===== config.mk =====
export PLATFORM = ihp-sg13g2
export DESIGN_NAME = mul_sixteen_seq
export DESIGN_NICKNAME = d
export VERILOG_FILES = /design/src/rtl/mul_pkg.sv /design/src/rtl/add_sixteen.sv /design/src/rtl/mul_sixteen_seq.sv
export SDC_FILE = /design/constraint.sdc
export NUM_CORES = 1
export LEC_CHECK = 0
export BUFFER_PORTS_ARGS = -buffer_cell sg13g2_buf_4
export CORE_ASPECT_RATIO = 1.1
export CORE_MARGIN = 25
export CORE_UTILIZATION = 55
export CTS_CLUSTER_SIZE = 5
export DETAILED_ROUTE_END_ITERATION = 8
export GPL_ROUTABILITY_DRIVEN = 1
export MAX_ROUTING_LAYER = Metal4
export PLACE_DENSITY_LB_ADDON = 0.25
export SETUP_SLACK_MARGIN = 0.1
export SLEW_MARGIN = 15
export SYNTH_ARGS = -nofsm -noshare
export SYNTH_HDL_FRONTEND = slang
export SYNTH_HIERARCHICAL = 1
export SYNTH_SLANG_ARGS = --single-unit

===== constraint.sdc =====
create_clock -name clk -period 4.4 [get_ports clk]
set_clock_uncertainty 0.05 [all_clocks]
set_input_delay 1.1 -clock clk [delete_from_list [all_inputs] [get_ports clk]]
set_output_delay 1.1 -clock clk [all_outputs]
set_load 0.02 [all_outputs]

===== src/rtl/mul_pkg.sv =====
// Shared constants and state type for the sequential 16x16 shift-and-add multiplier.
package mul_pkg;

  localparam int WIDTH = 16;
  localparam int CNT_W = 5;
  localparam logic [CNT_W-1:0] LAST_STEP = 5'd15;

  typedef enum logic [1:0] {
    IDLE = 2'd0,
    RUN  = 2'd1,
    DONE = 2'd2
  } mul_state_t;

  // A new operation may be accepted in IDLE and in DONE (back-to-back).
  function automatic logic is_ready(input mul_state_t s);
    return (s == IDLE) || (s == DONE);
  endfunction

endpackage


===== src/rtl/add_sixteen.sv =====
// Existing 16-bit ripple adder of the project3 ALU: sum, carry out and signed overflow.
module add_sixteen (
  input  logic [15:0] a,
  input  logic [15:0] b,
  input  logic        carryin,
  output logic [15:0] sum,
  output logic        carryout,
  output logic        overflow
);

  assign {carryout, sum} = {1'b0, a} + {1'b0, b} + {16'd0, carryin};
  assign overflow = (a[15] == b[15]) && (sum[15] != a[15]);

endmodule


===== src/rtl/mul_sixteen_seq.sv =====
// Sequential 16x16 -> 32 unsigned shift-and-add multiplier built around add_sixteen.
// Optional MUL_HI_OVF_EN adds an ovf output flagging a non-zero product high half.
module mul_sixteen_seq #(
  parameter int WIDTH       = 16,
  parameter bit ZERO_BYPASS = 1'b1
) (
  input  logic               clk,
  input  logic               reset_n,
  input  logic               start,
  input  logic [WIDTH-1:0]   a,
  input  logic [WIDTH-1:0]   b,
  output logic               ready,
  output logic               busy,
  output logic               done,
  output logic [2*WIDTH-1:0] product
`ifdef MUL_HI_OVF_EN
  ,
  output logic               ovf
`endif
);

  import mul_pkg::*;

  mul_state_t           state_r;
  mul_state_t           state_nxt_s;
  logic [WIDTH-1:0]     mcand_r;
  logic [WIDTH-1:0]     hi_r;
  logic [WIDTH-1:0]     mq_r;
  logic [CNT_W-1:0]     count_r;
  logic [2*WIDTH-1:0]   product_r;
  logic                 ready_r;
  logic                 busy_r;
  logic                 done_r;
  logic                 accept_s;
  logic                 zero_s;
  logic [WIDTH-1:0]     add_b_s;
  logic [WIDTH-1:0]     sum_s;
  logic                 cout_s;
  logic                 add_ovf_unused_s;
  logic [WIDTH-1:0]     step_hi_s;
  logic [WIDTH-1:0]     step_mq_s;
`ifdef MUL_HI_OVF_EN
  logic                 ovf_r;
`endif

  add_sixteen u_add (
    .a        (hi_r),
    .b        (add_b_s),
    .carryin  (1'b0),
    .sum      (sum_s),
    .carryout (cout_s),
    .overflow (add_ovf_unused_s)
  );

  assign accept_s = start && is_ready(state_r);
  assign zero_s   = ZERO_BYPASS && ((a == {WIDTH{1'b0}}) || (b == {WIDTH{1'b0}}));
  assign add_b_s  = mq_r[0] ? mcand_r : {WIDTH{1'b0}};

  // One shift-and-add step: {carry, sum, mq} shifted right by one.
  assign step_hi_s = {cout_s, sum_s[WIDTH-1:1]};
  assign step_mq_s = {sum_s[0], mq_r[WIDTH-1:1]};

  // Next-state decode for the IDLE/RUN/DONE controller.
  always_comb begin
    state_nxt_s = state_r;
    case (state_r)
      IDLE, DONE: begin
        if (start) begin
          state_nxt_s = zero_s ? DONE : RUN;
        end else begin
          state_nxt_s = IDLE;
        end
      end
      RUN: begin
        if (count_r == LAST_STEP) begin
          state_nxt_s = DONE;
        end else begin
          state_nxt_s = RUN;
        end
      end
      default: state_nxt_s = IDLE;
    endcase
  end

  // State, handshake flags and datapath registers.
  always_ff @(posedge clk) begin
    if (!reset_n) begin
      state_r   <= IDLE;
      ready_r   <= 1'b1;
      busy_r    <= 1'b0;
      done_r    <= 1'b0;
      mcand_r   <= {WIDTH{1'b0}};
      hi_r      <= {WIDTH{1'b0}};
      mq_r      <= {WIDTH{1'b0}};
      count_r   <= {CNT_W{1'b0}};
      product_r <= {(2*WIDTH){1'b0}};
`ifdef MUL_HI_OVF_EN
      ovf_r     <= 1'b0;
`endif
    end else begin
      state_r <= state_nxt_s;
      ready_r <= is_ready(state_nxt_s);
      busy_r  <= (state_nxt_s == RUN);
      done_r  <= (state_nxt_s == DONE);
      if (accept_s) begin
        mcand_r   <= a;
        hi_r      <= {WIDTH{1'b0}};
        mq_r      <= b;
        count_r   <= {CNT_W{1'b0}};
        product_r <= {(2*WIDTH){1'b0}};
`ifdef MUL_HI_OVF_EN
        ovf_r     <= 1'b0;
`endif
      end else if (state_r == RUN) begin
        hi_r    <= step_hi_s;
        mq_r    <= step_mq_s;
        count_r <= count_r + 5'd1;
        // The 16th step lands directly in the product register.
        if (count_r == LAST_STEP) begin
          product_r <= {step_hi_s, step_mq_s};
`ifdef MUL_HI_OVF_EN
          ovf_r     <= (step_hi_s != {WIDTH{1'b0}});
`endif
        end
      end
    end
  end

  assign ready   = ready_r;
  assign busy    = busy_r;
  assign done    = done_r;
  assign product = product_r;
`ifdef MUL_HI_OVF_EN
  assign ovf     = ovf_r;
`endif

endmodule

==> results.sh, run 1 <==
export IMPL_outcome="complete, but fails checks"
export IMPL_violations="fanout limit"
export IMPL_power_density_nw_per_um2=159.8
export IMPL_clk_latency_ns=0.34
export IMPL_antenna_cells=0
export IMPL_syn_to_final_growth_pct=22.57
export IMPL_grt_max_degree=17
export IMPL_grt_pass1_vias=4247
export IMPL_hp_class="flip-flop to flip-flop"
export IMPL_combPwrFrac=0.081
export IMPL_htree_levels=4
export IMPL_period_share=0.5008
export IMPL_clockBufferDepth=2
export IMPL_cap_violations=0
export IMPL_routedWlPerCell_um=22.13
export IMPL_gp_congestion=0.6391
export IMPL_start_util=0.5601
export IMPL_grt_usage=0.1023
export IMPL_cts_buffers=17
export IMPL_finish_utilization=0.6865
export IMPL_drive_gt1_frac=0.1170
export IMPL_cts_tree="done"
export IMPL_rsz0062_at_grt="false"
export IMPL_die_x_um=171.7
export IMPL_path_buf_inv=1
export IMPL_rows=35
export IMPL_grt_pass1_wl_mm=26.63
export IMPL_tns_ns=0
export IMPL_yosys_warnings=4
export IMPL_drt_total_wl_mm=16.64
export IMPL_crit_chain="buf_1 -> and2_1 -> a22oi_1 -> a21o_2 -> a22oi_1 -> o21ai_1 -> a22oi_1 -> o21ai_1 -> a21oi_1 -> o21ai_1 -> xnor2_1 -> nand2_1 -> a21oi_1"
export IMPL_cts_hold_buffers_added=0
export IMPL_clk_pin_slew_ns=0.03
export IMPL_post_route_drc_count=0
export IMPL_cpPeakStageDelay_ns=0.25
export IMPL_portBuffers=69
export IMPL_first_iter_violations=262
export IMPL_critPathMaxFanout=8
export IMPL_crit_path_start_kind="flip-flop"
export IMPL_cp_end_kind="flip-flop"
export IMPL_drv_fanout=1
export IMPL_worst_slack_ns=2.196
export IMPL_preCtsSetupSlack_ns=2.062
export IMPL_path_delay_family="compound AO/OA/AOI/OAI gates"
export IMPL_core_um2=16000
export IMPL_fmax_mhz=453.8
export IMPL_drv_slew=0
export IMPL_hold_violations=0
export IMPL_cts_repair_resized=0
export IMPL_antenna_left=0
export IMPL_hpwl_mm=13.67
export IMPL_required_ns=4.56
export IMPL_tap_cells=0
export IMPL_io_pins=70
export IMPL_slew_headroom=0.8767
export IMPL_cp_arrival_ns=2.36
export IMPL_ir_drop_v=0.001997
export IMPL_p_int_w=0.001465
export IMPL_clock_sinks=88
export IMPL_syn_avg_cell_area_um2=16.06
export IMPL_switching_share=0.1654
export IMPL_die_area_um2=31580
export IMPL_p_leak_nw=373.0
export IMPL_power_switching_w=0.0002903
export IMPL_die_y_um=183.9
export IMPL_syn_area_um2=8963
export IMPL_synth_cells=558
export IMPL_postCtsSetupBuffers=0
export IMPL_viasPerCell=5.444
export IMPL_vias=4094
export IMPL_final_nets=781
export IMPL_grt_antenna_before_repair=0
export IMPL_cts_root_buf="buf_4"
export IMPL_pwr_share_seq=0.644
export IMPL_slowest_stage="o21ai_1"
export IMPL_drt_pass1_iter_count=5
export IMPL_critPathKind="flip-flop to flip-flop"
export IMPL_overflow=0
export IMPL_pwr_share_clk=0.275
export IMPL_setup_violations=0
export IMPL_tightest_slew_ns=0.3091
export IMPL_min_period_ns=2.204
## through the flow
stage                     instances  instance area, µm²  power (W)  hold WS [ns]
after floorplan                 649                9624   0.001237        0.2269
after global placement          727               10550   0.001277        0.2439
after detailed placement        727               10550   0.001281        0.2489
after CTS                       752               10990   0.001766        0.2598
after global routing            752               10990   0.001815        0.2786
final                           752               10990   0.001756        0.2549
## layout by cell type (no fill, tap or decap), drive strengths merged
cell and instances:
nor2 37, buf 127, a21oi 62, or2 5, nand4 6, dfrbpq 88
tiehi 88, xnor2 27, and2 39, inv 20, nor3 24, xor2 10
nand2 79, a21o 5, nand3 10, a22oi 7, mux2 32, nor2b 18
tielo 5, nand2b 36, nor4 8, o21ai 17, or3 2
## routing by layer
metal	global-route usage	part of all wire	routed length (µm)	up-vias
Metal4	0.0009972	0.030	506	0
Metal2	0.1849	0.54	8956	1792
Metal3	0.1169	0.43	7179	91
Metal5	-	0	0	-
Metal1	-	-	-	2211
## final timing paths
kind,startpoint,to,slack (ns),cells after the start
worst max-delay path,mq_r[0]$_SDFFE_PN0P_,hi_r[8]$_SDFFE_PP0P_,2.20,13
worst min-delay path,product[16]$_SDFFE_PP0P_,product[16]$_SDFFE_PP0P_,0.25,2
worst max register to register,mq_r[0]$_SDFFE_PN0P_,hi_r[8]$_SDFFE_PP0P_,2.20,13
worst min register to register,product[16]$_SDFFE_PP0P_,product[16]$_SDFFE_PP0P_,0.25,2
## cell type report
cell class | instances | area (µm²)
clock buffers | 17 | 391.9
multi-input cells | 424 | 4200
flip-flops and latches | 88 | 4311
tie cells | 93 | 675.0
repair buffers | 110 | 1299
clock inverters | 8 | 43.55
inverters | 12 | 65.32
fillers | 783 | 5017
## power groups by stage
| stage | Sequential (W) | Combinational, W | Clock (W) |
|---|---|---|---|
| global placement | 0.00114 | 0.000137 | 0 |
| CTS | 0.00113 | 0.000141 | 0.000495 |
| finish | 0.00113 | 0.000143 | 0.000483 |
| detailed placement | 0.00114 | 0.000140 | 0 |
| floorplan | 0.00114 | 0.000100 | 0 |
| global route | 0.00113 | 0.000158 | 0.000525 |
## registers in the layout, summed over array words and instances (netlist names)
signal	flops
product	32
hi_r	16
mcand_r	16
mq_r	16
count_r	5
state_r	2
ready	1
## worst reg2reg max path, stage by stage, from the launching register on
cell and delay, ns:
dfrbpq_1 0.18, buf_1 0.13, and2_1 0.17, a22oi_1 0.14, a21o_2 0.14, a22oi_1 0.11
o21ai_1 0.19, a22oi_1 0.20, o21ai_1 0.25, a21oi_1 0.12, o21ai_1 0.13, xnor2_1 0.13
nand2_1 0.08, a21oi_1 0.07
Power figures use the tool's default switching activity.
==> run 2, diff against run 1 <==
- clock period: 4.4 -> 2.3 ns (I/O delays scaled with it)
==> run 2 against run 1 <==
  * The flow still finishes with violations (fanout limit)
  * Routed wire length grew 0.60%
  * Clock power grew 94%
  * Count of clock-buffer cells in the layout is the same
  * Sequential power grew 91%
  * Largest cell class unchanged
  * Total power grew 92%
  * Global-route usage grew 0.087 points
  * Via count shrank 0.17%
  * Final cell count grew 0.66%
  * Maximum frequency grew 10%
==> results.sh, run 2 (same netlist as run 1, synthesis figures left out) <==
export IMPL_dpl_cell_count=731
export IMPL_p_leak_nw=375.6
export IMPL_clk_latency_ns=0.34
export IMPL_grt_pass1_wl_mm=26.99
export IMPL_largest_reg_flops=32
export IMPL_overflow=0
export IMPL_hold_violations=0
export IMPL_path_buf_inv=0
export IMPL_rows=35
export IMPL_path_delay_family="compound AO/OA/AOI/OAI gates"
export IMPL_grt_pass1_vias=4305
export IMPL_slew_headroom=0.8278
export IMPL_fmax_mhz=500.9
export IMPL_hpwl_mm=13.68
export IMPL_cts_buffers=17
export IMPL_final_cell_mix="dfrbpq_1 (88), tiehi (88), nand2_1 (79)"
export IMPL_multi_input_area_um2=4200
export IMPL_grt_usage=0.1031
export IMPL_post_route_drc_count=0
export IMPL_tap_cells=0
export IMPL_min_period_ns=1.996
export IMPL_drv_fanout=1
export IMPL_crit_chain="and2_1 -> a22oi_1 -> a21o_2 -> a22oi_1 -> o21ai_1 -> a22oi_1 -> o21ai_1 -> a21oi_1 -> o21ai_1 -> xnor2_1 -> nand2_1 -> a21oi_1"
export IMPL_antenna_left=0
export IMPL_io_pins=70
export IMPL_ff_latch_area_um2=4311
export IMPL_tns_ns=0
export IMPL_syn_to_final_growth_pct=23.00
export IMPL_required_ns=2.46
export IMPL_fillCellCount=767
export IMPL_drv_slew=0
export IMPL_final_nets=786
export IMPL_finalNonFillerCells=757
export IMPL_violations="fanout limit"
export IMPL_die_area_um2=31580
export IMPL_gp_congestion=0.6423
export IMPL_design_area_um2=11020
export IMPL_critPathKind="flip-flop to flip-flop"
export IMPL_cap_violations=0
export IMPL_worst_slack_ns=0.3036
export IMPL_wl_metal2_mm=9.028
export IMPL_viasPerCell=5.399
export IMPL_antenna_cells=0
export IMPL_drive_gt1_frac=0.1176
export IMPL_portBuffers=69
export IMPL_vias=4087
export IMPL_routedWlPerCell_um=22.12
export IMPL_cp_arrival_ns=2.16
export IMPL_cts_tree="done"
export IMPL_wl_metal3_mm=7.433
export IMPL_grt_max_degree=17
export IMPL_grt_antenna_before_repair=0
export IMPL_cts_hold_buffers_added=0
export IMPL_die_x_um=171.7
export IMPL_clk_pin_slew_ns=0.04
export IMPL_first_iter_violations=202
export IMPL_ir_drop_v=0.005814
export IMPL_crit_path_start_kind="flip-flop"
export IMPL_cp_end_kind="flip-flop"
export IMPL_outcome="complete, but fails checks"
export IMPL_drt_total_wl_mm=16.74
export IMPL_dr_wl_metal4_um=281
export IMPL_clock_sinks=88
export IMPL_hp_class="flip-flop to flip-flop"
export IMPL_core_um2=16000
export IMPL_period_share=0.8680
export IMPL_setup_violations=0
export IMPL_power_density_nw_per_um2=306.1
export IMPL_clockBufferDepth=2
export IMPL_die_y_um=183.9
export IMPL_hold_worst_slack_ns=0.2570
export IMPL_critPathMaxFanout=5
export IMPL_placed_area_um2=10580
export IMPL_tightest_slew_ns=0.4318
export IMPL_start_util=0.5601
export IMPL_slowest_stage="o21ai_1"
export IMPL_cpPeakStageDelay_ns=0.23
export IMPL_drt_pass1_iter_count=4
export IMPL_htree_levels=4
export IMPL_preCtsSetupSlack_ns=0.3312
export IMPL_cts_root_buf="buf_4"
export IMPL_rsz0062_at_grt="false"
## run 2: cell types whose count changed in the layout (fill, tap and decap cells not counted)
| cell | change |
|---|---|
| buf_1 | +4 |
| buf_2 | +1 |
## run 2: worst register-to-register path, stage by stage (launching register included)
cell	delay [ns]
dfrbpq_1	0.21
and2_1	0.14
a22oi_1	0.14
a21o_2	0.14
a22oi_1	0.11
o21ai_1	0.16
a22oi_1	0.18
o21ai_1	0.23
a21oi_1	0.12
o21ai_1	0.12
xnor2_1	0.13
nand2_1	0.07
a21oi_1	0.07
## run 2: final timing paths
path,from,end,slack (ns),cells after the start
worst max-delay path,mq_r[0]$_SDFFE_PN0P_,product[24]$_SDFFE_PP0P_,0.30,12
worst min-delay path,product[19]$_SDFFE_PP0P_,product[19]$_SDFFE_PP0P_,0.26,2
worst max register to register,mq_r[0]$_SDFFE_PN0P_,product[24]$_SDFFE_PP0P_,0.30,12
worst min register to register,product[19]$_SDFFE_PP0P_,product[19]$_SDFFE_PP0P_,0.26,2
## run 2: where the power goes
group | switching (W) | internal, W
combinational | 0.000140 | 0.000134
sequential | 0.0000291 | 0.00213
clock | 0.000401 | 0.000535
total | 0.000570 | 0.00280
## run 2: layer usage
layer,share of wire,vias to the layer above,global-route usage
Metal1,-,2226,-
Metal2,0.54,1801,0.1829
Metal3,0.44,60,0.1215
Metal4,0.017,0,0
Metal5,0,-,-
## run 2: area by class of cell
| cell class | count | area share |
|---|---|---|
| inverter | 12 | 0.005925 |
| sequential | 88 | 0.3910 |
| clock inverter | 8 | 0.003950 |
| multi-input combinational | 424 | 0.3810 |
| timing repair buffer | 115 | 0.1213 |
| tie | 93 | 0.06122 |
| clock buffer | 17 | 0.03555 |
## run 2: per-stage QoR
stage / util / power, W
finish: 0.6889 / 0.003374
global route: 0.6889 / 0.003488
CTS: 0.6883 / 0.003387
detailed placement: 0.6611 / 0.002457
global placement: 0.6611 / 0.002449
floorplan: - / 0.002366
## run 2: repair_timing
action,4_1_cts,5_1_grt
setup buffers,0,1
resized for setup,0,1
endpoints found under the setup margin,0,4
==> run 3, diff against run 2 <==
- CELL_PAD_IN_SITES_DETAIL_PLACEMENT: default -> 1
- CELL_PAD_IN_SITES_GLOBAL_PLACEMENT: default -> 2
- CORE_UTILIZATION: 55 -> 38
- clock period: 2.3 -> 2.1 ns (I/O delays scaled with it)
==> run 3 against run 2 <==
  * The run still ends with fanout limit unresolved
  * Via count grew 2.2%
  * Routed wire length up 14%
  * Clock power rose by 81%
  * Worst hold slack got worse by 0.0037 ns
  * Register-to-register slack got worse by 0.10 ns
==> results.sh, run 3 (same netlist as run 1, synthesis figures left out) <==
export IMPL_worst_slack_ns=0.2026
export IMPL_tap_cells=0
export IMPL_preCtsSetupSlack_ns=0.05709
export IMPL_power_density_nw_per_um2=376.8
export IMPL_cts_buffers=17
export IMPL_ir_drop_v=0.007944
export IMPL_design_area_um2=11610
export IMPL_violations="fanout limit"
export IMPL_min_from="product[23]$_SDFFE_PP0P_"
export IMPL_final_nets=805
export IMPL_layout_commonest_cell="tiehi"
export IMPL_antenna_left=0
export IMPL_hold_worst_slack_ns=0.2533
export IMPL_reg2reg_from="mq_r[0]$_SDFFE_PN0P_"
export IMPL_overflow=0
export IMPL_htree_levels=4
export IMPL_portBuffers=69
export IMPL_cts_hold_buffers_added=0
export IMPL_crit_chain="and2_2 -> a22oi_1 -> a21o_2 -> a22oi_1 -> buf_1 -> o21ai_1 -> a22oi_1 -> o21ai_1 -> buf_2 -> buf_1 -> o21ai_1 -> nand3_1 -> xnor2_1 -> nand2_1 -> a21oi_2"
export IMPL_p_leak_nw=713.5
export IMPL_die_area_um2=41460
export IMPL_clk_pin_slew_ns=0.03
export IMPL_drv_slew=0
export IMPL_cts_tree="done"
export IMPL_slew_headroom=0.8238
export IMPL_hp_class="flip-flop to flip-flop"
export IMPL_outcome="complete, but fails checks"
export IMPL_gp_congestion=0.6459
export IMPL_tightest_slew_ns=0.4417
export IMPL_fmax_mhz=527.0
export IMPL_hpwl_mm=15.20
export IMPL_start_util=0.3869
export IMPL_io_pins=70
export IMPL_clock_sinks=88
export IMPL_syn_to_final_growth_pct=29.49
export IMPL_largest_reg_flops=32
export IMPL_drt_pass1_iter_count=4
export IMPL_grt_max_degree=17
export IMPL_post_route_drc_count=0
export IMPL_grt_pass1_wl_mm=30.07
export IMPL_first_iter_violations=159
export IMPL_cp_arrival_ns=2.02
export IMPL_rsz0062_at_grt="true"
export IMPL_cts_root_buf="buf_8"
export IMPL_final_cell_mix="tiehi (88), dfrbpq_1 (87), nand2_1 (79)"
export IMPL_r2r_worst_path_cells=15
export IMPL_cap_violations=0
export IMPL_drive_gt1_frac=0.1469
export IMPL_placed_area_um2=10600
export IMPL_critPathMaxFanout=7
export IMPL_core_um2=23170
export IMPL_setup_violations=0
export IMPL_grt_usage=0.08688
export IMPL_r2r_end="product[25]$_SDFFE_PP0P_"
export IMPL_tns_ns=0
export IMPL_die_y_um=211.1
export IMPL_drv_fanout=1
export IMPL_grt_antenna_before_repair=0
export IMPL_antenna_cells=0
export IMPL_clockBufferDepth=2
export IMPL_grt_pass1_vias=4560
export IMPL_holdPathStages=2
export IMPL_period_share=0.9035
export IMPL_critPathKind="flip-flop to flip-flop"
export IMPL_min_period_ns=1.897
export IMPL_die_x_um=196.4
export IMPL_cp_end_kind="flip-flop"
export IMPL_drt_total_wl_mm=19.01
export IMPL_slowest_stage="dfrbpq_2"
export IMPL_vias=4175
export IMPL_min_to="product[23]$_SDFFE_PP0P_"
export IMPL_rows=42
export IMPL_hold_violations=0
export IMPL_required_ns=2.23
export IMPL_routedWlPerCell_um=24.50
export IMPL_r2r_slack_ns=0.20
export IMPL_clk_latency_ns=0.30
export IMPL_cpPeakStageDelay_ns=0.22
export IMPL_viasPerCell=5.380
export IMPL_crit_path_start_kind="flip-flop"
## run 3: cell count changes in the layout (fill, tap and decap cells not counted), sizes merged
cell,before,now
buf,132,151
## run 3: per-stage QoR
stage	total power, W	util	std cells
final	0.004374	0.5010	776
after detailed placement	0.002695	0.4576	733
after global placement	0.002689	0.4576	733
after CTS	0.004406	0.4928	761
after floorplan	0.002591	-	649
after global routing	0.004520	0.5010	776
## run 3: repair_timing
| item | in CTS | in global routing |
|---|---|---|
| pin swaps | 2 | 20 |
| resized for setup | 0 | 21 |
| setup buffers | 3 | 15 |
| endpoints found under the setup margin | 2 | 19 |
| cloned | 0 | 0 |
## run 3: worst max path at each step
stage | startpoint | endpoint | slack (ns) | cells past startpoint
2_1_floorplan | mq_r[0]$_SDFFE_PN0P_ | hi_r[8]$_SDFFE_PP0P_ | 0.29 | 13
5_1_grt | mq_r[0]$_SDFFE_PN0P_ | product[25]$_SDFFE_PP0P_ | 0.03 | 15
3_5_place_dp | mq_r[0]$_SDFFE_PN0P_ | product[24]$_SDFFE_PP0P_ | 0.06 | 12
3_3_place_gp | mq_r[0]$_SDFFE_PN0P_ | product[30]$_SDFFE_PP0P_ | 0.17 | 13
6_report | mq_r[0]$_SDFFE_PN0P_ | product[25]$_SDFFE_PP0P_ | 0.20 | 15
4_1_cts | mq_r[0]$_SDFFE_PN0P_ | hi_r[6]$_SDFFE_PP0P_ | 0.10 | 13
## run 3: routing by layer
| layer | GRT usage | wire length, µm | share of wire |
|---|---|---|---|
| Metal5 | - | 0 | 0 |
| Metal4 | 0 | 392 | 0.021 |
| Metal3 | 0.09135 | 7625 | 0.40 |
| Metal2 | 0.1680 | 11000 | 0.58 |
## run 3: final cells by class
class | instances | area [µm²]
Tie cell | 93 | 675.0
Sequential cell | 88 | 4313
Inverter | 12 | 65.32
Timing Repair Buffer | 134 | 1491
Clock inverter | 8 | 43.55
Fill cell | 1619 | 11560
Clock buffer | 17 | 749.3
Multi-Input combinational cell | 424 | 4269
## run 3: worst max-delay path: cells and delay by family (launching register included)
kind | cells | cell delay (ns)
AND/OR/NAND/NOR | 3 | 0.32
XOR/XNOR | 1 | 0.12
AO/OA/AOI/OAI | 8 | 0.78
buffers and inverters | 3 | 0.29
flip-flops | 1 | 0.22
## run 3: power breakdown
part	switching (W)	internal, W
sequential	0.0000297	0.00234
combinational	0.000158	0.000150
clock	0.000543	0.00115
total	0.000730	0.00364
